**src/rtl/csa_stream_accumulator.sv**
```systemverilog
// csa_stream_accumulator
// Framed streaming adder. Operands are folded into a carry-save pair (s, c)
// with one 3:2 compression per accepted beat. At the end of a frame the pair
// is resolved by a chunked ripple adder that handles CHUNK bits per cycle.
// The result is then held on a valid/ready output until it is taken.
module csa_stream_accumulator #(
   parameter int N     = 8,
   parameter int ACC_W = 16,
   parameter int CHUNK = 4,
   parameter int CNT_W = 8
) (
   input  logic             clk,
   input  logic             rst,
   input  logic             in_valid,
   input  logic [N-1:0]     in_data,
   input  logic             in_last,
   output logic             in_ready,
   output logic             out_valid,
   output logic [ACC_W-1:0] out_data,
   output logic [CNT_W-1:0] out_count,
   output logic             out_overflow,
   input  logic             out_ready
);

   localparam int NCH = ACC_W / CHUNK;
   localparam int K_W = $clog2(NCH + 1);
   // k_r runs one step past the last chunk. That extra cycle folds the final
   // carry into the overflow flag, so the result appears NCH+1 edges after the
   // last beat.
   localparam logic [K_W-1:0] K_LAST = K_W'(NCH);

   typedef enum logic [1:0] {
      ACCUM   = 2'd0,
      RESOLVE = 2'd1,
      DONE    = 2'd2
   } state_t;

   state_t             state_r, state_nxt_s;
   logic [ACC_W-1:0]   s_r, c_r, res_r;
   logic               carry_r;
   logic [CNT_W-1:0]   cnt_r;
   logic               ovf_r;
   logic [K_W-1:0]     k_r;

   logic               accept_s;
   logic [ACC_W-1:0]   x_s;
   logic [ACC_W-1:0]   m_s;
   logic [CHUNK:0]     chunk_s;

   assign in_ready     = (state_r == ACCUM);
   assign out_valid    = (state_r == DONE);
   assign out_data     = res_r;
   assign out_count    = cnt_r;
   assign out_overflow = ovf_r;

   assign accept_s = in_valid && in_ready;
   assign x_s      = {{(ACC_W-N){1'b0}}, in_data};
   assign m_s      = (s_r & c_r) | (s_r & x_s) | (c_r & x_s);
   // During resolve, s_r and c_r shift right each cycle, so the live chunk is always at bit 0.
   assign chunk_s  = {1'b0, s_r[CHUNK-1:0]} + {1'b0, c_r[CHUNK-1:0]} + {{CHUNK{1'b0}}, carry_r};

   // State register.
   always_ff @(posedge clk or posedge rst) begin
      if (rst) begin
         state_r <= ACCUM;
      end else begin
         state_r <= state_nxt_s;
      end
   end

   // Next-state logic for the frame sequence ACCUM -> RESOLVE -> DONE.
   always_comb begin
      state_nxt_s = state_r;
      case (state_r)
         ACCUM: begin
            if (accept_s && in_last) begin
               state_nxt_s = RESOLVE;
            end else begin
               state_nxt_s = ACCUM;
            end
         end
         RESOLVE: begin
            if (k_r == K_LAST) begin
               state_nxt_s = DONE;
            end else begin
               state_nxt_s = RESOLVE;
            end
         end
         DONE: begin
            if (out_ready) begin
               state_nxt_s = ACCUM;
            end else begin
               state_nxt_s = DONE;
            end
         end
         default: state_nxt_s = ACCUM;
      endcase
   end

   // Datapath: carry-save accumulate, chunked resolve, and clear on result handoff.
   always_ff @(posedge clk or posedge rst) begin
      if (rst) begin
         s_r     <= {ACC_W{1'b0}};
         c_r     <= {ACC_W{1'b0}};
         res_r   <= {ACC_W{1'b0}};
         carry_r <= 1'b0;
         cnt_r   <= {CNT_W{1'b0}};
         ovf_r   <= 1'b0;
         k_r     <= {K_W{1'b0}};
      end else begin
         case (state_r)
            ACCUM: begin
               if (accept_s) begin
                  s_r   <= s_r ^ c_r ^ x_s;
                  c_r   <= {m_s[ACC_W-2:0], 1'b0};
                  ovf_r <= ovf_r | m_s[ACC_W-1];
                  if (cnt_r != {CNT_W{1'b1}}) begin
                     cnt_r <= cnt_r + CNT_W'(1);
                  end
                  if (in_last) begin
                     k_r     <= {K_W{1'b0}};
                     carry_r <= 1'b0;
                  end
               end
            end
            RESOLVE: begin
               if (k_r != K_LAST) begin
                  res_r   <= {chunk_s[CHUNK-1:0], res_r[ACC_W-1:CHUNK]};
                  s_r     <= s_r >> CHUNK;
                  c_r     <= c_r >> CHUNK;
                  carry_r <= chunk_s[CHUNK];
                  k_r     <= k_r + K_W'(1);
               end else begin
                  ovf_r   <= ovf_r | carry_r;
               end
            end
            DONE: begin
               if (out_ready) begin
                  s_r     <= {ACC_W{1'b0}};
                  c_r     <= {ACC_W{1'b0}};
                  res_r   <= {ACC_W{1'b0}};
                  carry_r <= 1'b0;
                  cnt_r   <= {CNT_W{1'b0}};
                  ovf_r   <= 1'b0;
                  k_r     <= {K_W{1'b0}};
               end
            end
            default: begin
               s_r <= {ACC_W{1'b0}};
               c_r <= {ACC_W{1'b0}};
            end
         endcase
      end
   end

endmodule

```
**config.mk**
```make
export PLATFORM = ihp-sg13g2
export DESIGN_NAME = csa_stream_accumulator
export DESIGN_NICKNAME = d
export VERILOG_FILES = /design/src/rtl/csa_stream_accumulator.sv
export SDC_FILE = /design/constraint.sdc
export NUM_CORES = 1
export LEC_CHECK = 0
export BUFFER_PORTS_ARGS = -buffer_cell sg13g2_buf_4
export CORE_ASPECT_RATIO = 0.7
export CORE_MARGIN = 20
export CORE_UTILIZATION = 35
export DETAILED_ROUTE_END_ITERATION = 7
export GPL_TIMING_DRIVEN = 0
export HOLD_SLACK_MARGIN = 0.15
export PLACE_DENSITY_LB_ADDON = 0.3
export SYNTH_ARGS = -nofsm -noshare
export SYNTH_HDL_FRONTEND = slang
export SYNTH_SLANG_ARGS = --single-unit
```
**constraint.sdc**
```tcl
create_clock -name clk -period 2.5 [get_ports clk]
set_input_delay 0.125 -clock clk [delete_from_list [all_inputs] [get_ports clk]]
set_output_delay 0.125 -clock clk [all_outputs]
set_load 0.05 [all_outputs]
```
Yosys cells after proc, flatten, opt, wreduce, memory -nomap -nowiden
Cells that the tools add are included.

Bits in read-only memories: 0. Word-level logic and storage cells: 73. Memories kept: 0. Input port bits: 13. Memory bits (writable): 0. Register bits after elaboration: 63. Output and inout bits: 27. Latch bits: 0.

Shifts and indexed selects: 0. Multipliers: 0. Reduce and logical (&&, ||, !) cells: 11. Magnitude comparators: 0. Div/mod/pow operators: 0. Multiplexer cells: 30. $add $sub $neg: 4. Bitwise logic cells: 9. Equality and inequality tests: 11.

Operators by type and width (number): $mux W16 (6); $pmux W16 S3 (2); $and A16 B8 Y16 (2); $or A16 B16 Y16 (2); $pmux W16 S2 (1); $mux W8 (3); $and A16 B16 Y16 (1); $pmux W8 S2 (1); $xor A16 B16 Y16 (1); $xor A16 B8 Y16 (1); $mux W3 (4); $pmux W3 S3 (1); $add A8 B1 Y8 const B (1); $ne A8 B8 Y1 const B (1); $reduce_and A4 Y1 (2); $mux W1 (7); $ne A2 B1 Y1 const B (3); $ne A2 B2 Y1 const B (3); $pmux W1 S3 (2); $pmux W2 S3 (1); $reduce_and A3 Y1 (2); $add A4 B4 Y5 (1); $add A5 B1 Y5 (1); $reduce_and A5 Y1 (1); other kinds (11) (15).

Logic depth before layout (Yosys ltp)
Gate-level depths: netlist of the first run.

Depth in word-level cells: 6. Depth in mapped cells: 9. Mapped depth without buffers: 5.

Least setup slack after synthesis of the first run
No wires, ideal clock.

Path type: reg2reg. Start point: register state_r[1]. End point: register s_r[6]. Library setup time: 0.128 ns. Required time: 2.372 ns. Arrival time: 1.105 ns. Buffers on the path: 3. Stages on the path, launching flop included: 9. Period minus slack after synthesis: 1.233 ns. Slack: 1.267 ns. Path through: dfrbpq_1 > buf_8 > nor2b_2 > nor2b_2 > or3_1 > buf_4 > buf_8 > nand2_1 > o21ai_1.

Elaborated cells on any way between the ends: 9. Those cells by class: 5 x eq/ne; 1 x mux; 3 x reduce/logical.

RTL lines: start: declaration (line 38) `state_t state_r, state_nxt_s;`; start signal: assignment (line 67) `state_r <= state_nxt_s;`; $eq A2 B2 Y1 *; net out_valid (line 18) `output logic out_valid,`; $ne A2 B1 Y1 (no source line); $reduce_and A3 Y1 (no source line); end signal: assignment (line 103) `s_r <= {ACC_W{1'b0}};`; end signal: assignment (line 114) `s_r <= s_r ^ c_r ^ x_s;`; end signal: assignment (line 129) `s_r <= s_r >> CHUNK;`; end: declaration (line 39) `logic [ACC_W-1:0] s_r, c_r, res_r;`.

Mark *: on every way through the listed nets, which the timed path passes. The rest lies on a longest branch. A chain may end at the register's enable or synchronous reset.

Worst setup path in the final report of the first run
Start point: register state_r[0]. End point: register s_r[5].

Cells in the longest elaborated chain, start to end: 4. Elaborated cells on any way between the ends: 9. Those cells by class: 5 x eq/ne; 1 x mux; 3 x reduce/logical.

Ends and longest elaborated chain: $logic_not A2 Y1 (line 50, 111); $logic_and A1 B1 Y1 (line 56) `assign accept_s = in_valid && in_ready;`; $ne A2 B1 Y1 (no source line); $reduce_and A3 Y1 (no source line).

Several ways; a longest one is shown, not always the timed one.

==> reports/results.md, run 1 <==
| Group | Result | This run |
| --- | --- | --- |
| run status | Violated checks | fanout limit |
| routing | Remaining DRCs | 0 |
| sta | Setup repair after global routing missed its margin | no |
| finish | Reg area | 0.00309 mm^2 |
| sta | Number of max-slew violations in the final report | 0 |
| worst setup path | Worst reg2reg setup slack | 0.85 ns |
| power | Fraction of power consumed by sequential logic | 39.3% |
| routing | Uppermost signal routing layer after detailed routing | Metal4 |
| routing | DR vias/cell | 6.07 |
| global route | Largest net degree at the start of global routing | 17 |
| worst setup path | Cell chain of the critical path | buf_8 -> buf_1 -> nand2b_2 -> nor4_2 -> or3_1 -> buf_4 -> buf_8 -> buf_1 -> nand2_1 -> o21ai_1 |
| sta | Final Hold Vio Count | 0 |
| finish | Final-layout fill cell count | 998 |
| routing | Detailed Route WL | 13300 um |
| logic synthesis | Part of the Yosys area used for sequential elements | 49.0% |
| clock network | Clock insertion delay at the later pin of the skew report | 0.30 ns |
| global route | Antenna violations before repair | 0 |
| routing | Initial DRT Pass Iterations | 4 |
| clock network | Total number of H-tree levels | 4 |
| worst setup path | Critical Path Sink Type | flip-flop |
| logic synthesis | Largest area contributor in the synthesized netlist | dfrbpq_1 |
| logic synthesis | Post-Synthesis Mean Instance Area | 15.8 um^2 |
| sta | Headroom to the max-slew limit | 85.5% |
| worst setup path | Crit path DAT | 1.81 ns |
| clock network | Number of gates resized after cts | 0 |
| routing | Routed length on Metal4 | 157 um |
| worst setup path | CP Max Fanout | 8 |
| worst setup path | Endpoint required time on the critical path | 2.66 ns |
| worst setup path | Buffer and inverter count on the worst path | 5 |
| routing | 1st-iter DRT viols | 138 |
| sta | Finish-stage setup viols | 0 |
| clock network | Maximum clock path buffer count | 2 |
| sta | Pins over their fanout limit | 1 |
| floorplanning | Row cnt | 28 |
| sta | Period utilization | 65.9% |
| finish | Share of layout cells above drive strength 1 | 15.5% |
| sta | Highest Clock Rate | 0.607 GHz |
| power | LEAKAGE | 619 nW |
| routing | Wire length the detailed router placed on Metal2 | 6240 um |
| power | Internal power | 3.54 mW |
| worst setup path | Worst Setup Start Kind | flip-flop |
| placement | Number of I/O port buffers | 39 |
| min path | Worst hold-check path type | primary input to flip-flop |
| finish | Area delta synth->final | 25.2% |
| floorplanning | Placeable core region | 0.0169 mm^2 |
| worst setup path | Kind of cell adding the most delay to the critical path | buffers and inverters |
| sta | Tmin final | 1.65 ns |
| finish | Finished layout cell area | 0.00788 mm^2 |
| global route | Combined global-route utilization of all metal layers | 6.02% |
| power | Switch Pwr | 1.65 mW |
| clock network | Number of clock sinks | 63 |
| clock network | CTS tree | done |
| global route | Global route total overflow | 0 |
| logic synthesis | Count of synthesis-stage warnings from yosys | 1 |
| logic synthesis | Cell types occupying the most area after synthesis | dfrbpq_1, o21ai_1, nand3_1 |
| global route | Vias in the first global route | 3284 |
| worst setup path | Crit Path Class | flip-flop to flip-flop |
| routing | Final ANT Viol Nets | 0 |
| sta | Post-route clock skew | 0.0101 ns |
| floorplanning | Floorplan die area | 0.0305 mm^2 |
| finish | Number of diodes added for antenna fixing | 0 |
| finish | # nets final | 503 |
| flow run | MaxCap Viol Count | 0 |
| floorplanning | Number of tapcells | 0 |
| power | PwrDens | 660 mW/mm^2 |
| floorplanning | Starting density of the core | 37.2% |
| placement | Cell area after placement | 0.00708 mm^2 |
| floorplanning | Vertical die dimension | 152 um |
| routing | Average wire per cell in the routed design | 27.1 um |
| logic synthesis | Synthesized instance count | 399 |
| power | Comb pwr share | 35.4% |
| logic synthesis | Fraction of post-synthesis cell area in the top cell type by area | 49.0% |
| clock network | Number of buffers inserted during clock tree synthesis | 17 |
| logic synthesis | Number of distinct library cells after synthesis | 34 |
| power | Switching share of total power | 31.8% |
| sta | Setup TNS after final layout | 0 ns |
| clock network | Post-CTS clock slew at the launch and capture registers of the worst setup and hold paths | 0.03 ns |
| placement | Final weighted congestion in routability-driven placement | 0.491 |
| logic synthesis | Total nets after synthesis | 412 |
| floorplanning | Horizontal die dimension | 200 um |
| finish | Area occupied by multi-input gates | 0.00271 mm^2 |
| logic synthesis | Mapped Area | 0.00630 mm^2 |
| run status | Result of the run | finished, violations left |
| placement | Final HPWL from detailed placement | 10300 um |
| clock network | CTS root buffer | buf_8 |
| worst setup path | Worst path max stage delay | 0.25 ns |
| global route | Wire length of the first global-routing pass | 21000 um |
| power | Peak VDD IR | 15.5 mV |
| worst setup path | Cell at the slowest stage of the critical path | nor4_2 |
| routing | Routed via count | 2967 |
| power | Clock Power Share | 25.3% |
| floorplanning | Number of I/O pins | 40 |
| sta | Slew of the pin with the lowest slew margin | 0.364 ns |
| logic synthesis | Synthesis-stage register bit count | 63 |
| routing | Routed Metal3 length | 6870 um |
## repair_timing
| item | in CTS | in global routing |
|---|---|---|
| hold endpoints to repair | 6 | 0 |
| hold buffers | 3 | 0 |
| setup buffers | 0 | 0 |
## flip-flops by register name, indices dropped and copies added (netlist names)
name and flops:
c_r 16, out_data 16, s_r 16, out_count 8, k_r 3, state_r 2, carry_r 1, out_overflow 1
## power groups by stage
stage	Combinational [mW]	Sequential [mW]	Clock, mW
3_3_place_gp	1.73	2.05	0
2_1_floorplan	1.02	2.26	0
4_1_cts	1.84	2.05	1.34
3_5_place_dp	1.83	2.06	0
5_1_grt	2.00	2.07	1.38
6_report	1.84	2.05	1.32
## final cells by class
| class | count | area share (%) |
|---|---|---|
| repair buffers | 72 | 10.6 |
| multi-input cells | 269 | 34.4 |
| clock inverters | 1 | 0.0690 |
| clock buffers | 17 | 9.51 |
| plain buffers | 27 | 3.54 |
| inverters | 40 | 2.76 |
| flip-flops and latches | 63 | 39.1 |
## kinds of logic after synthesis
kind of cell	count (synthesis)	synth area share, %
buffers and inverters	67	7.90
AO/OA/AOI/OAI	106	16.6
AND/OR/NAND/NOR	135	19.7
XOR/XNOR	23	5.30
flip-flops	63	49.0
multiplexers	5	1.44
## stage by stage
| stage | utilization, % | setup slack [ns] | instances | power [mW] | hold slack (ns) |
|---|---|---|---|---|---|
| global placement | 40.6 | 0.512 | 438 | 3.78 | 0.279 |
| CTS | 46.6 | 0.842 | 489 | 5.23 | 0.151 |
| floorplan | - | 1.06 | 399 | 3.28 | 0.207 |
| finish | 46.6 | 0.853 | 489 | 5.20 | 0.166 |
| global route | 46.6 | 0.714 | 489 | 5.45 | 0.159 |
| detailed placement | 41.8 | 0.848 | 468 | 3.89 | 0.286 |
## layout by cell type (no fill, tap or decap), drive strengths merged
master       count
inv             41
nand2           42
or3              2
dfrbpq          63
nor2b            4
a22oi            9
or2              4
dlygate4sd3      3
nand3b           3
nand3           42
nor2             6
buf            113
and2             6
a21oi           25
and3             1
a221oi           9
nor3             3
a21o             4
o21ai           59
and4             1
nand2b           4
mux2             5
xnor2           16
or4              3
nand4            6
xor2             7
nor4             8
## worst register-to-register path: cells and delay by family, from the launching register on
family	cells	stage delay [ns]
AO/OA/AOI/OAI	1	0.05
buffers and inverters	5	0.66
AND/OR/NAND/NOR	4	0.64
flip-flops	1	0.19
## layer usage
layer / vias up / GRT usage (%)
Metal2: 1320 / 12.6
Metal4: 0 / 0
Metal1: 1618 / -
Metal3: 29 / 11.5
Metal5: - / 0
## path summary, 6_finish.rpt
kind,startpoint,to,depth (start not counted)
setup / recovery,state_r[0],s_r[5],10
hold / removal,in_data[4],c_r[5],5
setup reg to reg,state_r[0],s_r[5],10
hold reg to reg,out_data[3],out_data[3],2
max in group asynchronous,rst,c_r[13],5
min in group asynchronous,rst,out_count[2],4
## cell usage after synthesis
cell type  count
nor3_2         1
nor2b_1        1
and3_1         1
and2_1         6
xor2_1         7
buf_4          3
nand2_1       42
a21oi_1       24
buf_2          7
nand2b_2       1
nand3_1       42
or3_1          2
buf_8          3
or2_1          4
nor4_1         7
xnor2_1       16
dfrbpq_1      63
inv_1         40
a21oi_2        1
nor4_2         1
nor2b_2        3
a21o_1         4
mux2_1         5
o21ai_1       59
a221oi_1       9
nor3_1         2
nand2b_1       3
a22oi_1        9
nor2_1         6
or4_1          3
nand3b_1       3
nand4_1        6
and4_1         1
buf_1         14
(Power assumes the default switching activity.)
==> run 2: changes to the inputs <==
- clock period: 2.5 -> 1.6 ns (I/O delays scaled with it)
==> run 2 against run 1 <==
Net effect: the run still ends with fanout limit unresolved; combinational power up 59%; non-clock buffer count up 12; critical path depth unchanged; utilization is 1.0 points higher; worst hold slack better by 0.12 ns; final area increased by 2.2%; cell count increased by 2.5%; first-iteration DRC count shrank 8.7%; via count rose by 3.4%; register-to-register slack got worse by 0.75 ns.
==> reports/results.md, run 2 (synthesis results as in run 1) <==
| Group | Result | This run |
| --- | --- | --- |
| power | Overall power of the completed layout | 8.17 mW |
| worst setup path | Critical Path Sink Type | flip-flop |
| sta | Pins over their fanout limit | 1 |
| floorplanning | Number of I/O pins | 40 |
| sta | Setup TNS after final layout | 0 ns |
| worst setup path | Worst Setup Start Kind | flip-flop |
| routing | DR vias/cell | 6.13 |
| worst setup path | Worst path max stage delay | 0.21 ns |
| clock network | Maximum clock path buffer count | 2 |
| worst setup path | Cell chain of the critical path | buf_8 -> buf_2 -> buf_1 -> buf_1 -> buf_1 -> buf_1 -> nand2_1 -> o21ai_1 -> a22oi_1 -> inv_1 |
| clock network | CTS tree | done |
| routing | Routed via count | 3069 |
| routing | Detailed Route WL | 13400 um |
| clock network | Post-CTS clock slew at the launch and capture registers of the worst setup and hold paths | 0.03 ns |
| power | Internal power | 5.58 mW |
| finish | Leading cell type in the layout, fill and taps excluded | dfrbpq_1 |
| global route | Antenna violations before repair | 0 |
| placement | Number of I/O port buffers | 39 |
| power | Clock Power Share | 25.2% |
| clock network | Total number of H-tree levels | 4 |
| sta | Post-route clock skew | 0.00947 ns |
| floorplanning | Horizontal die dimension | 200 um |
| worst setup path | Crit path DAT | 1.67 ns |
| clock network | Number of buffers inserted during clock tree synthesis | 17 |
| floorplanning | Starting density of the core | 37.2% |
| power | Fraction of power consumed by sequential logic | 39.1% |
| sta | Finish-stage setup viols | 0 |
| global route | Global route total overflow | 0 |
| floorplanning | Placeable core region | 0.0169 mm^2 |
| worst setup path | Crit Path Class | flip-flop to flip-flop |
| worst setup path | Cell at the slowest stage of the critical path | buf_1 |
| min path | Worst hold-check path type | flip-flop to flip-flop |
| power | PwrDens | 1010 mW/mm^2 |
| routing | Average wire per cell in the routed design | 26.7 um |
| routing | Initial DRT Pass Iterations | 4 |
| run status | Result of the run | finished, violations left |
| placement | Final HPWL from detailed placement | 10300 um |
| run status | Violated checks | fanout limit |
| worst setup path | CP Max Fanout | 8 |
| routing | 1st-iter DRT viols | 126 |
| flow run | MaxCap Viol Count | 0 |
| floorplanning | Row cnt | 28 |
| global route | Wire length of the first global-routing pass | 21200 um |
| power | Peak VDD IR | 18.6 mV |
| power | Comb pwr share | 35.8% |
| sta | Highest Clock Rate | 0.667 GHz |
| sta | Number of max-slew violations in the final report | 0 |
| sta | Slew of the pin with the lowest slew margin | 0.343 ns |
| floorplanning | Floorplan die area | 0.0305 mm^2 |
| finish | # nets final | 515 |
| power | LEAKAGE | 610 nW |
| global route | Largest net degree at the start of global routing | 17 |
| finish | Share of layout cells above drive strength 1 | 17.0% |
| finish | Non-filler instance count after layout | 501 |
| sta | Final Hold Vio Count | 0 |
| routing | Remaining DRCs | 0 |
| placement | Post-placement cell count | 468 |
| power | Switch Pwr | 2.59 mW |
| routing | Final ANT Viol Nets | 0 |
| finish | Number of diodes added for antenna fixing | 0 |
| sta | Tmin final | 1.50 ns |
| clock network | CTS root buffer | buf_8 |
| global route | Combined global-route utilization of all metal layers | 6.05% |
| floorplanning | Vertical die dimension | 152 um |
| sta | Setup repair after global routing missed its margin | no |
| worst setup path | Endpoint required time on the critical path | 1.77 ns |
| sta | Period utilization | 93.7% |
| floorplanning | Number of tapcells | 0 |
| finish | Most used cells in the layout excluding fill and tap cells | dfrbpq_1, o21ai_1, nand2_1, nand3_1, buf_4 |
| power | Switching share of total power | 31.7% |
| placement | Final weighted congestion in routability-driven placement | 0.491 |
| clock network | Number of clock sinks | 63 |
| clock network | Clock insertion delay at the later pin of the skew report | 0.30 ns |
| worst setup path | Most used cell, CP | buf_1 |
| finish | Area delta synth->final | 28.0% |
| sta | Headroom to the max-slew limit | 86.3% |
| global route | Vias in the first global route | 3347 |
==> run 2: changes by cell type in the layout (fill, tap and decap cells not counted), sizes merged <==
cell | before | now
dlygate4sd3 | 3 | 11
buf | 113 | 117
==> run 2: final cells by class <==
class                      count  area (um^2)
multi-input combinational    269         2710
buffer                        27          279
sequential                    63         3090
clock inverter                 1         5.44
inverter                      40          218
timing repair buffer          84         1010
fill                         991         8860
clock buffer                  17          749
==> run 2: routing by layer <==
| metal | wire [um] | global-route usage [%] |
|---|---|---|
| Metal2 | 6350 | 12.6 |
| Metal3 | 6940 | 11.6 |
| Metal4 | 78 | 0 |
| Metal5 | 21 | 0 |
==> run 2: worst paths after layout <==
path	start	end	slack (ns)	cells past startpoint
max	state_r[0]	s_r[3]	0.10	10
min	out_data[3]	out_data[3]	0.29	2
max reg2reg	state_r[0]	s_r[3]	0.10	10
min reg2reg	out_data[3]	out_data[3]	0.29	2
max in group asynchronous	rst	c_r[13]	0.92	5
min in group asynchronous	rst	k_r[2]	0.30	4
==> run 2: what timing repair did <==
action | in CTS | in global routing
gates cloned | 0 | 0
endpoints found under the setup margin | 22 | 33
hold buffers | 11 | 0
endpoints found under the hold margin | 19 | 0
resized for setup | 1 | 8
setup buffers | 4 | 0
pin swaps | 1 | 0
==> run 2: stage by stage <==
stage / hold slack [ns] / util, % / area (um^2) / setup WS [ns]
global route: 0.311 / 47.6 / 8060 / 0.00435
finish: 0.289 / 47.6 / 8060 / 0.100
global placement: 0.268 / 40.6 / 6860 / -0.343
detailed placement: 0.286 / 41.8 / 7080 / -0.0518
floorplan: 0.162 / - / 6300 / 0.208
CTS: 0.294 / 47.6 / 8050 / 0.00935
==> run 2: critical path: cells and delay by family, from the launching register on <==
kind | cells | cell delay [ns]
buffers and inverters | 7 | 0.94
flip-flops | 1 | 0.19
AO/OA/AOI/OAI | 2 | 0.13
AND/OR/NAND/NOR | 1 | 0.12
==> run 2: power by group through the flow <==
stage               logic [mW]  registers, mW  clock network [mW]
finish                    2.92           3.20                2.06
CTS                       2.90           3.20                2.09
global route              3.18           3.24                2.15
floorplan                 1.59           3.54                   0
detailed placement        2.86           3.21                   0
global placement          2.70           3.21                   0
==> run 3: changes to the inputs <==
- ABC_AREA: not set -> 1
- GPL_TIMING_DRIVEN: 0 -> not set
==> run 3 against run 2 <==
Net effect: the flow still finishes with violations (fanout limit); first-iteration DRC count decreased by 26%; maximum frequency is 7.5% higher; sequential power grew 2%; register-to-register slack gained 0.10 ns; global-route usage decreased by 0.45 points; power fell by 2.1%; clock skew rose by 0.0014 ns; clock-buffer cell count is the same; critical endpoint is now out_count[2]; largest power group unchanged.
==> reports/results.md, run 3 <==
| Group | Result | This run |
| --- | --- | --- |
| run status | Result of the run | finished, violations left |
| run status | Violated checks | fanout limit |
| routing | DR vias/cell | 5.86 |
| logic synthesis | Cell types occupying the most area after synthesis | dfrbpq_1, nand2_1, o21ai_1 |
| finish | Number of diodes added for antenna fixing | 0 |
| floorplanning | Row cnt | 28 |
| logic synthesis | Most instantiated cells after synthesis | nand2_1, dfrbpq_1, o21ai_1 |
| clock network | Number of clock sinks | 63 |
| logic synthesis | Dominant register cell in the synthesized netlist | dfrbpq_1 |
| global route | Antenna violations before repair | 0 |
| routing | Detailed Route WL | 11700 um |
| global route | Wire length of the first global-routing pass | 18300 um |
| logic synthesis | Largest area contributor in the synthesized netlist | dfrbpq_1 |
| clock network | Number of gates resized after cts | 0 |
| worst setup path | Depth of the worst register-to-register path | 11 |
| finish | # nets final | 498 |
| floorplanning | Placeable core region | 0.0165 mm^2 |
| sta | Tmin final | 1.40 ns |
| worst setup path | Worst Setup Start Kind | flip-flop |
| floorplanning | Horizontal die dimension | 196 um |
| clock network | Post-CTS clock slew at the launch and capture registers of the worst setup and hold paths | 0.03 ns |
| sta | Final Hold Vio Count | 0 |
| logic synthesis | Synthesis-stage register bit count | 63 |
| power | LEAKAGE | 618 nW |
| power | Overall power of the completed layout | 8.00 mW |
| sta | Headroom to the max-slew limit | 89.5% |
| routing | 1st-iter DRT viols | 93 |
| finish | Share of layout cells above drive strength 1 | 14.7% |
| logic synthesis | Total nets after synthesis | 411 |
| floorplanning | Number of tapcells | 0 |
| sta | Period utilization | 87.2% |
| finish | Leading cell type in the layout, fill and taps excluded | nand2_1 |
| logic synthesis | Post-Synthesis Mean Instance Area | 14.9 um^2 |
| clock network | CTS tree | done |
| floorplanning | Vertical die dimension | 149 um |
| worst setup path | Crit path DAT | 1.56 ns |
| sta | Pins over their fanout limit | 1 |
| clock network | Number of buffers inserted by post-CTS setup repair | 0 |
| clock network | Maximum clock path buffer count | 2 |
| logic synthesis | Part of the Yosys area used for sequential elements | 51.9% |
| sta | Number of max-slew violations in the final report | 0 |
| worst setup path | Critical Path Sink Type | flip-flop |
| worst setup path | CP Max Fanout | 8 |
| clock network | Number of buffers inserted during clock tree synthesis | 17 |
| sta | Setup repair after global routing missed its margin | no |
| logic synthesis | Count of synthesis-stage warnings from yosys | 1 |
| clock network | Number of buffers inserted for hold repair after clock tree synthesis | 12 |
| flow run | MaxCap Viol Count | 0 |
| placement | Number of I/O port buffers | 39 |
| placement | Final HPWL from detailed placement | 9020 um |
| power | Peak VDD IR | 20.5 mV |
| routing | Average wire per cell in the routed design | 24.1 um |
| logic synthesis | Synthesized instance count | 398 |
| placement | Final weighted congestion in routability-driven placement | 0.505 |
| worst setup path | Endpoint required time on the critical path | 1.76 ns |
| logic synthesis | Fraction of post-synthesis cell area in the top cell type by area | 51.9% |
| floorplanning | Number of I/O pins | 40 |
| routing | Final ANT Viol Nets | 0 |
| clock network | Total number of H-tree levels | 4 |
| global route | Largest net degree at the start of global routing | 17 |
| sta | Post-route clock skew | 0.0109 ns |
| finish | Fraction of the core area covered by cells at the end of the flow | 45.6% |
| logic synthesis | Mapped Area | 0.00594 mm^2 |
| worst setup path | Crit Path Class | flip-flop to flip-flop |
| sta | Setup TNS after final layout | 0 ns |
| finish | Most used cells in the layout excluding fill and tap cells | nand2_1, dfrbpq_1, o21ai_1, inv_1, buf_4 |
| power | PwrDens | 1070 mW/mm^2 |
| sta | Highest Clock Rate | 0.717 GHz |
| routing | Remaining DRCs | 0 |
| worst setup path | Critical R2R Launch | out_count[0] |
| worst setup path | Worst reg2reg setup slack | 0.20 ns |
| finish | Area delta synth->final | 26.2% |
| routing | Routed via count | 2836 |
| global route | Combined global-route utilization of all metal layers | 5.60% |
| routing | Initial DRT Pass Iterations | 4 |
| clock network | Clock insertion delay at the later pin of the skew report | 0.30 ns |
| clock network | CTS root buffer | buf_8 |
| logic synthesis | Most frequent cell after synthesis | nand2_1 |
| sta | Slew of the pin with the lowest slew margin | 0.263 ns |
| logic synthesis | Number of distinct library cells after synthesis | 26 |
| floorplanning | Starting density of the core | 36.1% |
| sta | Finish-stage setup viols | 0 |
| floorplanning | Floorplan die area | 0.0292 mm^2 |
| worst setup path | Endpoint of the most critical register-to-register path | out_count[2] |
| global route | Vias in the first global route | 2921 |
| global route | Global route total overflow | 0 |
| min path | Worst hold-check path type | primary input to async pin |
[run 3: cell count changes after synthesis, moves of 9 or more]
| cell | delta |
|---|---|
| nor2_1 | +15 |
| buf_1 | -10 |
| nand3_1 | -26 |
| xnor2_1 | -14 |
| inv_1 | +16 |
| a221oi_1 | -9 |
| a22oi_1 | +9 |
| nand2_1 | +33 |
[run 3: per-stage QoR]
| stage | std cells | area (um^2) | setup slack (ns) | hold slack [ns] |
|---|---|---|---|---|
| after global placement | 454 | 6550 | 0.299 | 0.282 |
| after CTS | 484 | 7500 | 0.210 | 0.267 |
| after detailed placement | 454 | 6550 | 0.233 | 0.285 |
| after floorplan | 398 | 5940 | 0.208 | 0.203 |
| final | 484 | 7500 | 0.205 | 0.279 |
| after global routing | 484 | 7500 | 0.106 | 0.311 |
[run 3: worst max path at each step]
stage | start | endpoint | slack [ns] | cells past startpoint
6_report | out_count[0] | out_count[2] | 0.20 | 11
5_1_grt | out_count[1] | out_count[2] | 0.11 | 11
4_1_cts | out_count[1] | out_count[2] | 0.21 | 11
3_5_place_dp | out_count[1] | out_count[2] | 0.23 | 11
3_3_place_gp | out_count[0] | out_count[3] | 0.30 | 11
2_1_floorplan | rst | c_r[0] | 0.21 | 1
[run 3: layout make-up]
type | instances | area, um^2
Multi-Input combinational cell | 263 | 2350
Timing Repair Buffer | 79 | 965
Sequential cell | 63 | 3090
Clock inverter | 1 | 5.44
Fill cell | 961 | 8960
Inverter | 61 | 348
Clock buffer | 17 | 749
[run 3: layer usage]
layer / global-route usage (%) / wire length [um] / vias up
Metal2: 12.1 / 5530 / 1270
Metal1: - / - / 1539
Metal3: 10.4 / 6060 / 27
Metal4: 0 / 83 / 0
Metal5: 0 / 0 / -
[run 3: worst max-delay path, cell delays in order (launching register included)]
cell and delay, ns:
dfrbpq_1 0.21, nand2_1 0.12, nor2b_2 0.11, nand2_1 0.11, nor2_2 0.10, nand2_2 0.09, nor2_2 0.08, nand2_1 0.07
nand2b_2 0.08, buf_1 0.17, nand2_1 0.08, o21ai_1 0.05
[run 3: logic make-up (layout without fill, tap and decap cells)]
family,after synthesis,count (layout),synth area share [%]
flops,63,63,51.9
mux,3,3,0.916
simple gates,145,145,20.0
buf+inv,72,158,8.58
compound gates,113,113,18.0
xor+xnor,2,2,0.489
[run 3: power by group]
group / internal, mW / total, mW / switching (mW)
logic: 0.948 / 2.69 / 1.74
clock network: 1.49 / 2.06 / 0.564
registers: 2.97 / 3.25 / 0.279
total: 5.42 / 8.00 / 2.59
